### src/rtl/alu_sequencer_if.sv
// Decode-side request and consumer-side response channels of the ALU sequencer.
interface alu_sequencer_if #(
  parameter int DATA_W = 16,
  parameter int OP_W   = 5,
  parameter int FLAG_W = 4
);
  logic              in_valid;
  logic              in_ready;
  logic [OP_W-1:0]   in_op;
  logic [DATA_W-1:0] in_src;
  logic [DATA_W-1:0] in_dst;
  logic              out_valid;
  logic              out_ready;
  logic [DATA_W-1:0] out_result;
  logic [FLAG_W-1:0] out_flags;
  logic              branch_taken;
  logic [DATA_W-1:0] branch_target;

  modport master (
    output in_valid, in_op, in_src, in_dst, out_ready,
    input  in_ready, out_valid, out_result, out_flags, branch_taken, branch_target
  );

  modport slave (
    input  in_valid, in_op, in_src, in_dst, out_ready,
    output in_ready, out_valid, out_result, out_flags, branch_taken, branch_target
  );
endinterface

### src/rtl/alu_sequencer.sv
// Issue controller for a registered ALU: one op in flight, branch resolution,
// carry fix-up ops, and interrupt carry save/restore built from SETC/CLRC.
module alu_sequencer #(
  parameter int DATA_W = 16,
  parameter int OP_W   = 5,
  parameter int FLAG_W = 4
) (
  input  logic              clk,
  input  logic              reset,
  alu_sequencer_if.slave    bus,
  output logic [OP_W-1:0]   alu_control,
  output logic [DATA_W-1:0] alu_src,
  output logic [DATA_W-1:0] alu_dst,
  output logic              alu_reset,
  input  logic [DATA_W-1:0] alu_result,
  input  logic [FLAG_W-1:0] alu_flags,
  input  logic              irq,
  output logic              irq_ack,
  output logic              in_service
);
  localparam logic [OP_W-1:0] OP_NOP  = OP_W'(0);
  localparam logic [OP_W-1:0] OP_SETC = OP_W'(1);
  localparam logic [OP_W-1:0] OP_CLRC = OP_W'(2);
  localparam logic [OP_W-1:0] OP_JZ   = OP_W'(20);
  localparam logic [OP_W-1:0] OP_JN   = OP_W'(21);
  localparam logic [OP_W-1:0] OP_JC   = OP_W'(22);
  localparam logic [OP_W-1:0] OP_JMP  = OP_W'(23);
  localparam logic [OP_W-1:0] OP_RETI = OP_W'(26);

  typedef enum logic [2:0] {S_IDLE, S_ISSUE, S_WAIT, S_FIXUP, S_RESP} state_t;

  state_t            state, state_nx;
  logic [OP_W-1:0]   op_q;
  logic [DATA_W-1:0] src_q, dst_q, res_q;
  logic [FLAG_W-1:0] flags_q;
  logic              saved_carry;  // only carry is ever restored on RETI
  logic              taken_q;
  logic [1:0]        rst_sr;
  logic              resp_valid, idle_ready, irq_take, taken, fixup_need, fix_carry;

  // Shift register holds the ALU in reset for two edges after release.
  assign alu_reset  = ~rst_sr[1];
  assign irq_take   = (state == S_IDLE) & irq & ~in_service;
  assign idle_ready = ~alu_reset & ~(irq & ~in_service);
  assign taken      = ((op_q == OP_JZ) & alu_flags[1]) | ((op_q == OP_JN) & alu_flags[2]) |
                      ((op_q == OP_JC) & alu_flags[0]) |  (op_q == OP_JMP);
  assign fixup_need = ((op_q == OP_JC) & taken) | ((op_q == OP_RETI) & in_service);
  assign fix_carry  = (op_q == OP_RETI) & saved_carry;

  assign alu_src            = src_q;
  assign alu_dst            = dst_q;
  assign bus.out_valid      = resp_valid;
  assign bus.out_result     = res_q;
  assign bus.out_flags      = flags_q;
  assign bus.branch_taken   = resp_valid & taken_q;
  assign bus.branch_target  = res_q;

  // NOTE: every state element uses <= so all registers sample pre-edge values together.
  always_ff @(posedge clk or negedge reset) begin
    if (!reset) begin
      state       <= S_IDLE;
      rst_sr      <= 2'b00;
      op_q        <= '0;
      src_q       <= '0;
      dst_q       <= '0;
      res_q       <= '0;
      flags_q     <= '0;
      saved_carry <= 1'b0;
      taken_q     <= 1'b0;
      in_service  <= 1'b0;
    end else begin
      state  <= state_nx;
      rst_sr <= {rst_sr[0], 1'b1};
      case (state)
        S_IDLE: begin
          if (irq_take) begin
            saved_carry <= alu_flags[0];
            in_service  <= 1'b1;
          end else if (bus.in_valid && idle_ready) begin
            op_q  <= bus.in_op;
            src_q <= bus.in_src;
            dst_q <= bus.in_dst;
          end
        end
        S_WAIT: begin
          res_q   <= alu_result;
          flags_q <= alu_flags;
          taken_q <= taken;
        end
        S_FIXUP: begin
          flags_q[0] <= fix_carry;
          if (op_q == OP_RETI) in_service <= 1'b0;
        end
        default: ;
      endcase
    end
  end

  // NOTE: defaults first so no path through the case leaves an output unassigned (no latches).
  always_comb begin
    state_nx     = state;
    alu_control  = OP_NOP;
    bus.in_ready = 1'b0;
    resp_valid   = 1'b0;
    irq_ack      = 1'b0;
    case (state)
      S_IDLE: begin
        bus.in_ready = idle_ready;
        irq_ack      = irq_take;
        if (!irq_take && bus.in_valid && idle_ready) state_nx = S_ISSUE;
      end
      S_ISSUE: begin
        alu_control = op_q;
        state_nx    = S_WAIT;
      end
      S_WAIT:  state_nx = fixup_need ? S_FIXUP : S_RESP;
      S_FIXUP: begin
        alu_control = fix_carry ? OP_SETC : OP_CLRC;
        state_nx    = S_RESP;
      end
      S_RESP: begin
        resp_valid = 1'b1;
        if (bus.out_ready) state_nx = S_IDLE;
      end
      default: state_nx = S_IDLE;
    endcase
  end
endmodule

### src/flat_wrapper.sv
// flat-port wrapper written by rule: the top's interface ports become plain ports
module alu_sequencer_flat 
#(
  parameter int DATA_W = 16,
  parameter int OP_W   = 5,
  parameter int FLAG_W = 4
)
  (clk, reset, alu_control, alu_src, alu_dst, alu_reset, alu_result, alu_flags, irq, irq_ack, in_service, bus_in_valid, bus_in_op, bus_in_src, bus_in_dst, bus_out_ready, bus_in_ready, bus_out_valid, bus_out_result, bus_out_flags, bus_branch_taken, bus_branch_target);
  alu_sequencer_if #(.DATA_W(DATA_W), .OP_W(OP_W), .FLAG_W(FLAG_W)) bus_i ();
  input  logic clk;
  input  logic reset;
  output logic [OP_W-1:0] alu_control;
  output logic [DATA_W-1:0] alu_src;
  output logic [DATA_W-1:0] alu_dst;
  output logic alu_reset;
  input  logic [DATA_W-1:0] alu_result;
  input  logic [FLAG_W-1:0] alu_flags;
  input  logic irq;
  output logic irq_ack;
  output logic in_service;
  input wire logic [$bits(bus_i.in_valid)-1:0] bus_in_valid;
  input wire logic [$bits(bus_i.in_op)-1:0] bus_in_op;
  input wire logic [$bits(bus_i.in_src)-1:0] bus_in_src;
  input wire logic [$bits(bus_i.in_dst)-1:0] bus_in_dst;
  input wire logic [$bits(bus_i.out_ready)-1:0] bus_out_ready;
  output wire logic [$bits(bus_i.in_ready)-1:0] bus_in_ready;
  output wire logic [$bits(bus_i.out_valid)-1:0] bus_out_valid;
  output wire logic [$bits(bus_i.out_result)-1:0] bus_out_result;
  output wire logic [$bits(bus_i.out_flags)-1:0] bus_out_flags;
  output wire logic [$bits(bus_i.branch_taken)-1:0] bus_branch_taken;
  output wire logic [$bits(bus_i.branch_target)-1:0] bus_branch_target;
  assign bus_i.in_valid = bus_in_valid;
  assign bus_i.in_op = bus_in_op;
  assign bus_i.in_src = bus_in_src;
  assign bus_i.in_dst = bus_in_dst;
  assign bus_i.out_ready = bus_out_ready;
  assign bus_in_ready = bus_i.in_ready;
  assign bus_out_valid = bus_i.out_valid;
  assign bus_out_result = bus_i.out_result;
  assign bus_out_flags = bus_i.out_flags;
  assign bus_branch_taken = bus_i.branch_taken;
  assign bus_branch_target = bus_i.branch_target;
  alu_sequencer #(.DATA_W(DATA_W), .OP_W(OP_W), .FLAG_W(FLAG_W)) u_core (.clk(clk), .reset(reset), .bus(bus_i), .alu_control(alu_control), .alu_src(alu_src), .alu_dst(alu_dst), .alu_reset(alu_reset), .alu_result(alu_result), .alu_flags(alu_flags), .irq(irq), .irq_ack(irq_ack), .in_service(in_service));
endmodule
### config.mk
export PLATFORM = ihp-sg13g2
export DESIGN_NAME = alu_sequencer_flat
export DESIGN_NICKNAME = d
export VERILOG_FILES = /design/src/rtl/alu_sequencer_if.sv /design/src/rtl/alu_sequencer.sv /design/src/flat_wrapper.sv
export SDC_FILE = /design/constraint.sdc
export NUM_CORES = 1
export LEC_CHECK = 0
export BUFFER_PORTS_ARGS = -buffer_cell sg13g2_buf_2
export CAP_MARGIN = 20
export CORE_MARGIN = 24
export CORE_UTILIZATION = 48
export DETAILED_ROUTE_END_ITERATION = 16
export PLACE_DENSITY_LB_ADDON = 0.08
export SYNTH_ARGS = -nofsm -noshare
export SYNTH_HDL_FRONTEND = slang
export SYNTH_SLANG_ARGS = --single-unit
### constraint.sdc
create_clock -name clk -period 1.15 [get_ports clk]
set_input_delay 0.115 -clock clk [delete_from_list [all_inputs] [get_ports clk]]
set_output_delay 0.115 -clock clk [all_outputs]
set_load 0.03 [all_outputs]
Word-level counts from Yosys, hierarchy flattened
Index checks and enable logic that the tools add are counted.

Equality and inequality tests: 13. Multiplexer cells: 13. Bitwise operators: 19. Reduce and logical (&&, ||, !) cells: 11.

Operators by type and width (count): == test 5 bit, second input constant (5); case mux 3 bit (5 select lines) (1); bitwise AND 1 bit (11); case mux 5 bit (2 select lines) (1); two-way mux 3 bit (3); == test 3 x 2 -> 1 bit, second input constant (2); AND reduction 3 bit (2); two-way mux 1 bit (5); inequality test 2 x 1 -> 1 bit, second input constant (2); inequality test 2 bit, second input constant (2); inverter 1 bit (4); OR 1 bit (4); case mux 1 bit (2 select lines) (2); AND reduction 2 bit (2); nonzero test 2 bit (2); == test 3 x 1 -> 1 bit, second input constant (1); == test 3 bit, second input constant (1); logical AND 1 bit (3); zero test 3 bit (1); two-way mux 2 bit (1); zero test 1 bit (1).

Bits in registers: 65. Input bits: 62.

Logic depth before layout (Yosys ltp)
Gate-level depths: netlist of the first run.

Word-level depth: 9. Mapped depth: 7. Gate-level depth less buffers: 4.

Least setup slack after synthesis of the first run
Ideal clock, no wire load.

Path kind: reg2reg. Start: register u_core.in_service. End: register u_core.saved_carry. Library setup time: 0.123 ns. Arrival: 1.011 ns. Required time: 1.027 ns. Path slack: 0.016 ns. Stages on the path, launching flop included: 5. Path buffers: 0. Period minus slack after synthesis: 1.134 ns. Cells stage by stage: dfrbpq_1 inv_1 nand2_1 nor3_1 mux2_1.

Longest elaborated chain between the ends: 3.

RTL lines: start: declaration (RTL line alu_sequencer.sv:19) `output logic in_service`; start signal: assignment (RTL line alu_sequencer.sv:70) `in_service <= 1'b0;`; start signal: assignment (RTL line alu_sequencer.sv:78) `in_service <= 1'b1;`; start signal: assignment (RTL line alu_sequencer.sv:92) `if (op_q == OP_RETI) in_service <= 1'b0;`; inverter 1 bit (RTL line alu_sequencer.sv:43) `assign irq_take = (state == S_IDLE) & irq & ~in_service;`; bitwise AND 1 bit (RTL line alu_sequencer.sv:43); AND reduction 2 bit (no line); end signal: assignment (RTL line alu_sequencer.sv:77) `saved_carry <= alu_flags[0];`; end: declaration (RTL line alu_sequencer.sv:36) `logic saved_carry;`.

Every way passes these cells. A chain may end at the register's enable or synchronous reset.

Worst setup path in the final report of the first run
Start: register u_core.op_q[1]. End: output alu_control[0].

Longest elaborated chain between the ends: 4.

RTL lines: start: declaration (RTL line alu_sequencer.sv:33) `logic [OP_W-1:0] op_q;`; start signal: assignment (RTL line alu_sequencer.sv:80) `op_q <= bus.in_op;`; == test 5 bit (RTL line alu_sequencer.sv:48) `assign fix_carry = (op_q == OP_RETI) & saved_carry;`; bitwise AND 1 bit (RTL line alu_sequencer.sv:48); two-way mux 2 bit (RTL line alu_sequencer.sv:118) `alu_control = fix_carry ? OP_SETC : OP_CLRC;`; case mux 5 bit (2 select lines) (RTL line alu_sequencer.sv:106) `case (state)`; end: declaration (RTL line flat_wrapper.sv:12) `output logic [OP_W-1:0] alu_control;`.

Every way passes these cells.

==> results of run 1 <==
metal layers:
| layer | track usage | up-vias |
|---|---|---|
| Metal5 | 0 | - |
| Metal1 | - | 1238 |
| Metal3 | 0.1141 | 30 |
| Metal2 | 0.2216 | 1057 |
| Metal4 | 0.0008268 | 0 |
Yosys cell counts (2+ instances only):
cell / count / area, sq um
mux2_1: 58 / 1052
a21oi_1: 2 / 18.14
nand4_1: 5 / 54.43
nand3b_1: 2 / 25.40
buf_2: 3 / 27.22
buf_1: 17 / 123.4
dfrbpq_1: 65 / 3184
nor3_1: 2 / 18.14
o21ai_1: 9 / 81.65
a22oi_1: 2 / 21.70
nand2_1: 4 / 29.03
nor2b_1: 5 / 45.36
and2_1: 5 / 45.36
or2_1: 3 / 27.22
inv_1: 8 / 43.55
buf_16: 3 / 136.1
cell type report:
class / count / share of cell area
flip-flops and latches: 65 / 0.3972
tie cells: 1 / 0.0009042
inverters: 8 / 0.006103
clock inverters: 15 / 0.01017
multi-input cells: 102 / 0.1860
repair buffers: 253 / 0.3508
clock buffers: 17 / 0.04882
registers in the layout, indices dropped and copies added (netlist names):
signal and flops:
u_core.bus.branch_target 16, u_core.alu_src 16, u_core.saved_carry 1, u_core.alu_dst 16
u_core.state 3, u_core.taken_q 1, u_core.op_q 5, u_core.in_service 1
u_core.bus.out_flags 4, u_core.rst_sr 2
through the flow:
stage / instance area (sq um) / hold slack (ps) / total power, uW / util
final: 8027 / 164.8 / 10740 / 0.8026
after global routing: 8027 / 152.2 / 11230 / 0.8026
after CTS: 7873 / 163.2 / 10560 / 0.7872
after detailed placement: 6231 / 192.5 / 8551 / 0.6230
after global placement: 6231 / 184.5 / 8517 / 0.6230
after floorplan: 5004 / 183.6 / 7279 / -
logic make-up after synthesis:
family	count (synthesis)	share of synthesized area
other cells	1	0.001450
flops	65	0.6363
simple gates	31	0.05874
buf+inv	32	0.06889
compound gates	13	0.02428
mux	58	0.2103
worst register-to-register path, stage delays in order, from the launching register on:
cell,delay (ps)
dfrbpq_2,190
buf_8,80
nand2b_2,130
buf_1,80
buf_1,60
buf_1,60
buf_1,70
buf_1,80
buf_2,80
buf_2,70
buf_2,70
buf_2,70
o21ai_1,90
how the worst max path moves through the flow:
stage                                      to  slack (ps)  depth (start not counted)
2_1_floorplan  u_core.saved_carry$_DFFE_PN0P_          20                          4
3_3_place_gp    u_core.alu_dst[9]$_DFFE_PN0P_          80                          6
3_5_place_dp    u_core.alu_dst[3]$_DFFE_PN0P_          60                          6
4_1_cts                        alu_control[0]        -130                          5
5_1_grt                        alu_control[1]        -230                          5
6_report                       alu_control[0]        -140                          5
what timing repair did:
action,CTS,global route
pin swaps,4,5
hold buffers,61,0
endpoints found under the hold margin,61,0
resized for setup,12,25
setup buffers,15,6
endpoints found under the setup margin,8,37
where the power goes:
part	total, uW	internal (uW)	switching, uW
logic	4080	1880	2200
registers	4920	4490	433
clock network	1740	1090	658
==> impl_metrics.toml, run 1 <==
[min_path]
hold_class = "in -> reg"
hold_end = "u_core.state[0]$_DFFE_PN0P_"
worstHoldStart = "irq"
whs_path_depth = 5

[logic_synthesis]
syn_avg_cell_area_sq_um = 25.02
syn_area_sq_um = 5004
synthCells = 200
synthFlopType = "dfrbpq_1"
syn_nets = 262
synth.distinct_cells = 23
ys_seq_elements = 65
ys_seq_area_frac = 0.6363
ys_warn_count = 1

[timing]
finalClockSkew_ps = 2.671
fmax_mhz = 775.7
drv_slew = 0
slew_headroom = 0.9138
worst_pin_slew_ps = 216.1
rsz0062_at_grt = "true"
fin_setup_tns_ps = -501.5
worst_slack_ps = -139.2
min_period_ps = 1289
min_period_over_period = 1.121
setup_violations = 7
fanout_violations = 1
hold_viol = 0

[detailed_routing]
wire_per_inst_um = 29.05
drt_iter0_drc = 236
firstDrtPassIters = 5
drt-metal2-wl_um = 7861
vias = 2325
vias_per_cell = 5.043
wl_metal3_um = 5308
routed_wl_um = 13390
ant_nets = 0
topRoutingLayerUsed = "Metal4"
drc = 0
wl_metal4_um = 223

[die]
placementRows = 26
nWellTaps = 0
die_w_um = 150.1
coreArea_sq_um = 10000
ioPinCount = 141
initial_core_util = 0.5004
die_area_sq_um = 22530
die_h_um = 150.1

[critical_path]
crit_type = "reg -> out"
worst_ep_arrival_time_ps = 1170
worstSetupStartpointType = "flop"
required_ps = 1030
cp_top_family = "simple AND/OR/NAND/NOR gates"
r2r_cells = 12
slowest_stage = "dfrbpq_1"
cp_cell_sequence = "nor2b_2 > and2_1 > nand4_1 > a21oi_1 > buf_2"
rrSetupSlack_ps = -120
r2r-end = "u_core.bus.out_flags[0]$_DFFE_PN0P_"
slowest_delay_ps = 180
worst_r2r_startpoint = "u_core.state[2]$_DFFE_PN0P_"
path_buf_inv = 1
cp-startpoint = "u_core.op_q[1]$_DFFE_PN0P_"
critPathMaxFanout = 3
endpoint_kind = "output port"

[clock_network]
clock-sinks = 65
insertion_delay_ps = 330
clock-root-buffer = "buf_4"
clk_pin_slew_ps = 30
numCtsBuffers = 17
h-tree-depth = 4
cts_tree = "built"
clockBufferDepth = 2

[placed_design]
gp_congestion = 0.5670
dp_cells = 347
portBuffers = 140
hpwl_um = 9489
dp_slack_ps = 59.63

[layout]
drive_gt1_frac = 0.4100
antenna_cells = 0
nFillCells = 359
area.sequential_sq_um = 3188
layout.cells.non_filler = 461
layout_common_cells = "151 x buf_2, 63 x dfrbpq_1, 61 x dlygate4sd3_1, 58 x mux2_1, 30 x buf_1"
fin_nets = 510
area_growth_syn_to_layout_pct = 60.41
final_common_cell = "buf_2"
multiInputGateArea_sq_um = 1493

[run_status]
violations = "fanout limit, setup timing"
status = "complete, but fails checks"

[grt]
overflow = 0
grt_start_max_net_pins = 17
grt_use_total = 0.08088
grt_pass1_wl_um = 19000
antenna_found_initial = 0
grt_pass1_vias = 2535

[pwr]
power_density_nw_per_um2 = 1338
max-vdd-ir-drop_v = 0.01511
p_leak_uw = 0.2115

[job]
cap_violations = 0
No activity file was read; power rests on OpenSTA's default activity.
==> run 2, diff against run 1 <==
--- a/config.mk
+++ b/config.mk
@@ -6,4 +6,5 @@
 export NUM_CORES = 1
 export LEC_CHECK = 0
+export ABC_CLOCK_PERIOD_IN_PS = 1150
 export BUFFER_PORTS_ARGS = -buffer_cell sg13g2_buf_2
 export CAP_MARGIN = 20
@@ -11,4 +12,5 @@
 export CORE_UTILIZATION = 48
 export DETAILED_ROUTE_END_ITERATION = 16
+export MAX_ROUTING_LAYER = Metal4
 export PLACE_DENSITY_LB_ADDON = 0.08
 export SYNTH_ARGS = -nofsm -noshare
==> constraint.sdc (replaced) <==
create_clock -name clk -period 1.15 [get_ports clk]
set_input_delay 0.115 -clock clk [delete_from_list [all_inputs] [get_ports clk]]
set_output_delay 0.115 -clock clk [all_outputs]
set_load 0.01 [all_outputs]
==> impl_metrics.toml, run 2 (synthesis gave the netlist of run 1 again) <==
[timing]
min_period_ps = 1282
drv_slew = 0
worst_slack_ps = -131.8
hold_viol = 0
min_period_over_period = 1.115
rsz0062_at_grt = "true"
setup_violations = 8
worst_pin_slew_ps = 209.6
slew_headroom = 0.9164
fmax_mhz = 780.1
finalClockSkew_ps = 3.107
fanout_violations = 1

[pwr]
p_leak_uw = 0.2142
power_density_nw_per_um2 = 1223
max-vdd-ir-drop_v = 0.009632

[critical_path]
cp_top_family = "buffers and inverters"
required_ps = 1350
worstSetupStartpointType = "flop"
r2r-end = "u_core.bus.out_flags[0]$_DFFE_PN0P_"
rrSetupSlack_ps = -130
critPathMostFrequentCell = "buf_1"
cp.depth = 11
endpoint_kind = "flop"
cp_cell_sequence = "nor2b_2 > and2_1 > nand4_1 > buf_1 > buf_1 > buf_1 > buf_1 > buf_1 > buf_1 > buf_1 > o21ai_1"
path_buf_inv = 7
slowest_stage = "nand4_1"
worst_r2r_startpoint = "u_core.op_q[1]$_DFFE_PN0P_"
critPathMaxFanout = 3
worst_ep_arrival_time_ps = 1480
r2r_cells = 11
slowest_delay_ps = 190
crit_type = "reg -> reg"

[run_status]
violations = "fanout limit, setup timing"
status = "complete, but fails checks"

[job]
cap_violations = 0

[grt]
grt_use_metal3 = 0.1173
use_metal4 = 0.003100
grt_pass1_wl_um = 19390
overflow = 0
grt_pass1_vias = 2542
gr-max-usage-layer = "Metal2"
grt_use_total = 0.1137
grt_start_max_net_pins = 17
antenna_found_initial = 0
grtUsagemetal2 = 0.2197

[clock_network]
clock-root-buffer = "buf_4"
clock-sinks = 65
numCtsBuffers = 17
clockBufferDepth = 2
insertion_delay_ps = 330
clk_pin_slew_ps = 30
h-tree-depth = 4
cts_tree = "built"

[die]
die_area_sq_um = 22530
placementRows = 26
die_h_um = 150.1
die_w_um = 150.1
nWellTaps = 0
initial_core_util = 0.5004
ioPinCount = 141
coreArea_sq_um = 10000

[layout]
layout_common_cells = "144 x buf_2, 64 x dfrbpq_1, 60 x dlygate4sd3_1, 58 x mux2_1, 34 x buf_1"
nFillCells = 388
final_common_cell = "buf_2"
drive_gt1_frac = 0.3792
antenna_cells = 0
finish.utilization = 0.7810
fin_nets = 500
area_growth_syn_to_layout_pct = 56.09

[detailed_routing]
routed_wl_um = 13240
firstDrtPassIters = 4
drc = 0
vias = 2273
vias_per_cell = 5.040
drt_iter0_drc = 105
wire_per_inst_um = 29.35
ant_nets = 0

[min_path]
hold_class = "in -> async"

[placed_design]
hpwl_um = 9573
portBuffers = 140
dp_slack_ps = -28.38
gp_congestion = 0.6996
-- run 2: repair_timing --
item                       CTS  global route
hold endpoints to repair    60             0
pin swaps                    2             2
resized for setup            2             4
hold buffers                60             0
setup endpoints to repair   15            15
setup buffers                3             7
-- run 2: worst max-delay path by stage --
stage / startpoint / endpoint / slack, ps
final: u_core.op_q[1]$_DFFE_PN0P_ / u_core.bus.out_flags[0]$_DFFE_PN0P_ / -130
after global routing: u_core.state[0]$_DFFE_PN0P_ / alu_control[4] / -240
after detailed placement: u_core.state[2]$_DFFE_PN0P_ / u_core.bus.branch_target[11]$_DFFE_PN0P_ / -30
after CTS: u_core.op_q[1]$_DFFE_PN0P_ / alu_control[0] / -130
after global placement: u_core.state[0]$_DFFE_PN0P_ / u_core.alu_dst[2]$_DFFE_PN0P_ / 90
after floorplan: u_core.state[0]$_DFFE_PN0P_ / u_core.op_q[0]$_DFFE_PN0P_ / 150
-- run 2: power breakdown --
| group | internal, uW | total [uW] | switching [uW] |
|---|---|---|---|
| combinational | 1670 | 2930 | 1250 |
| clock | 1080 | 1730 | 647 |
| sequential | 4480 | 4890 | 411 |
| total | 7240 | 9550 | 2310 |
-- run 2: cell type report --
type	instances	area, sq um	area share
sequential	65	3186	0.4079
clock inverter	15	81.65	0.01045
clock buffer	17	391.9	0.05017
tie	1	7.258	0.0009292
inverter	8	43.55	0.005575
multi-input combinational	102	1477	0.1891
timing repair buffer	243	2624	0.3359
-- run 2: metrics by stage --
step	hold WS [ps]	instances	TNS, ps	power [uW]	cell area (sq um)
floorplan	183.6	200	0	6373	5004
global placement	184.4	348	0	7614	6260
detailed placement	187.0	349	-165.4	7657	6267
CTS	41.05	444	-648.6	9579	7747
global route	27.18	451	-1697	10030	7811
finish	51.00	451	-738.1	9551	7811
-- run 2: routing by layer --
| metal | wire (um) | part of all wire |
|---|---|---|
| Metal5 | 0 | 0 |
| Metal4 | 249 | 0.019 |
| Metal3 | 5178 | 0.39 |
| Metal2 | 7811 | 0.59 |
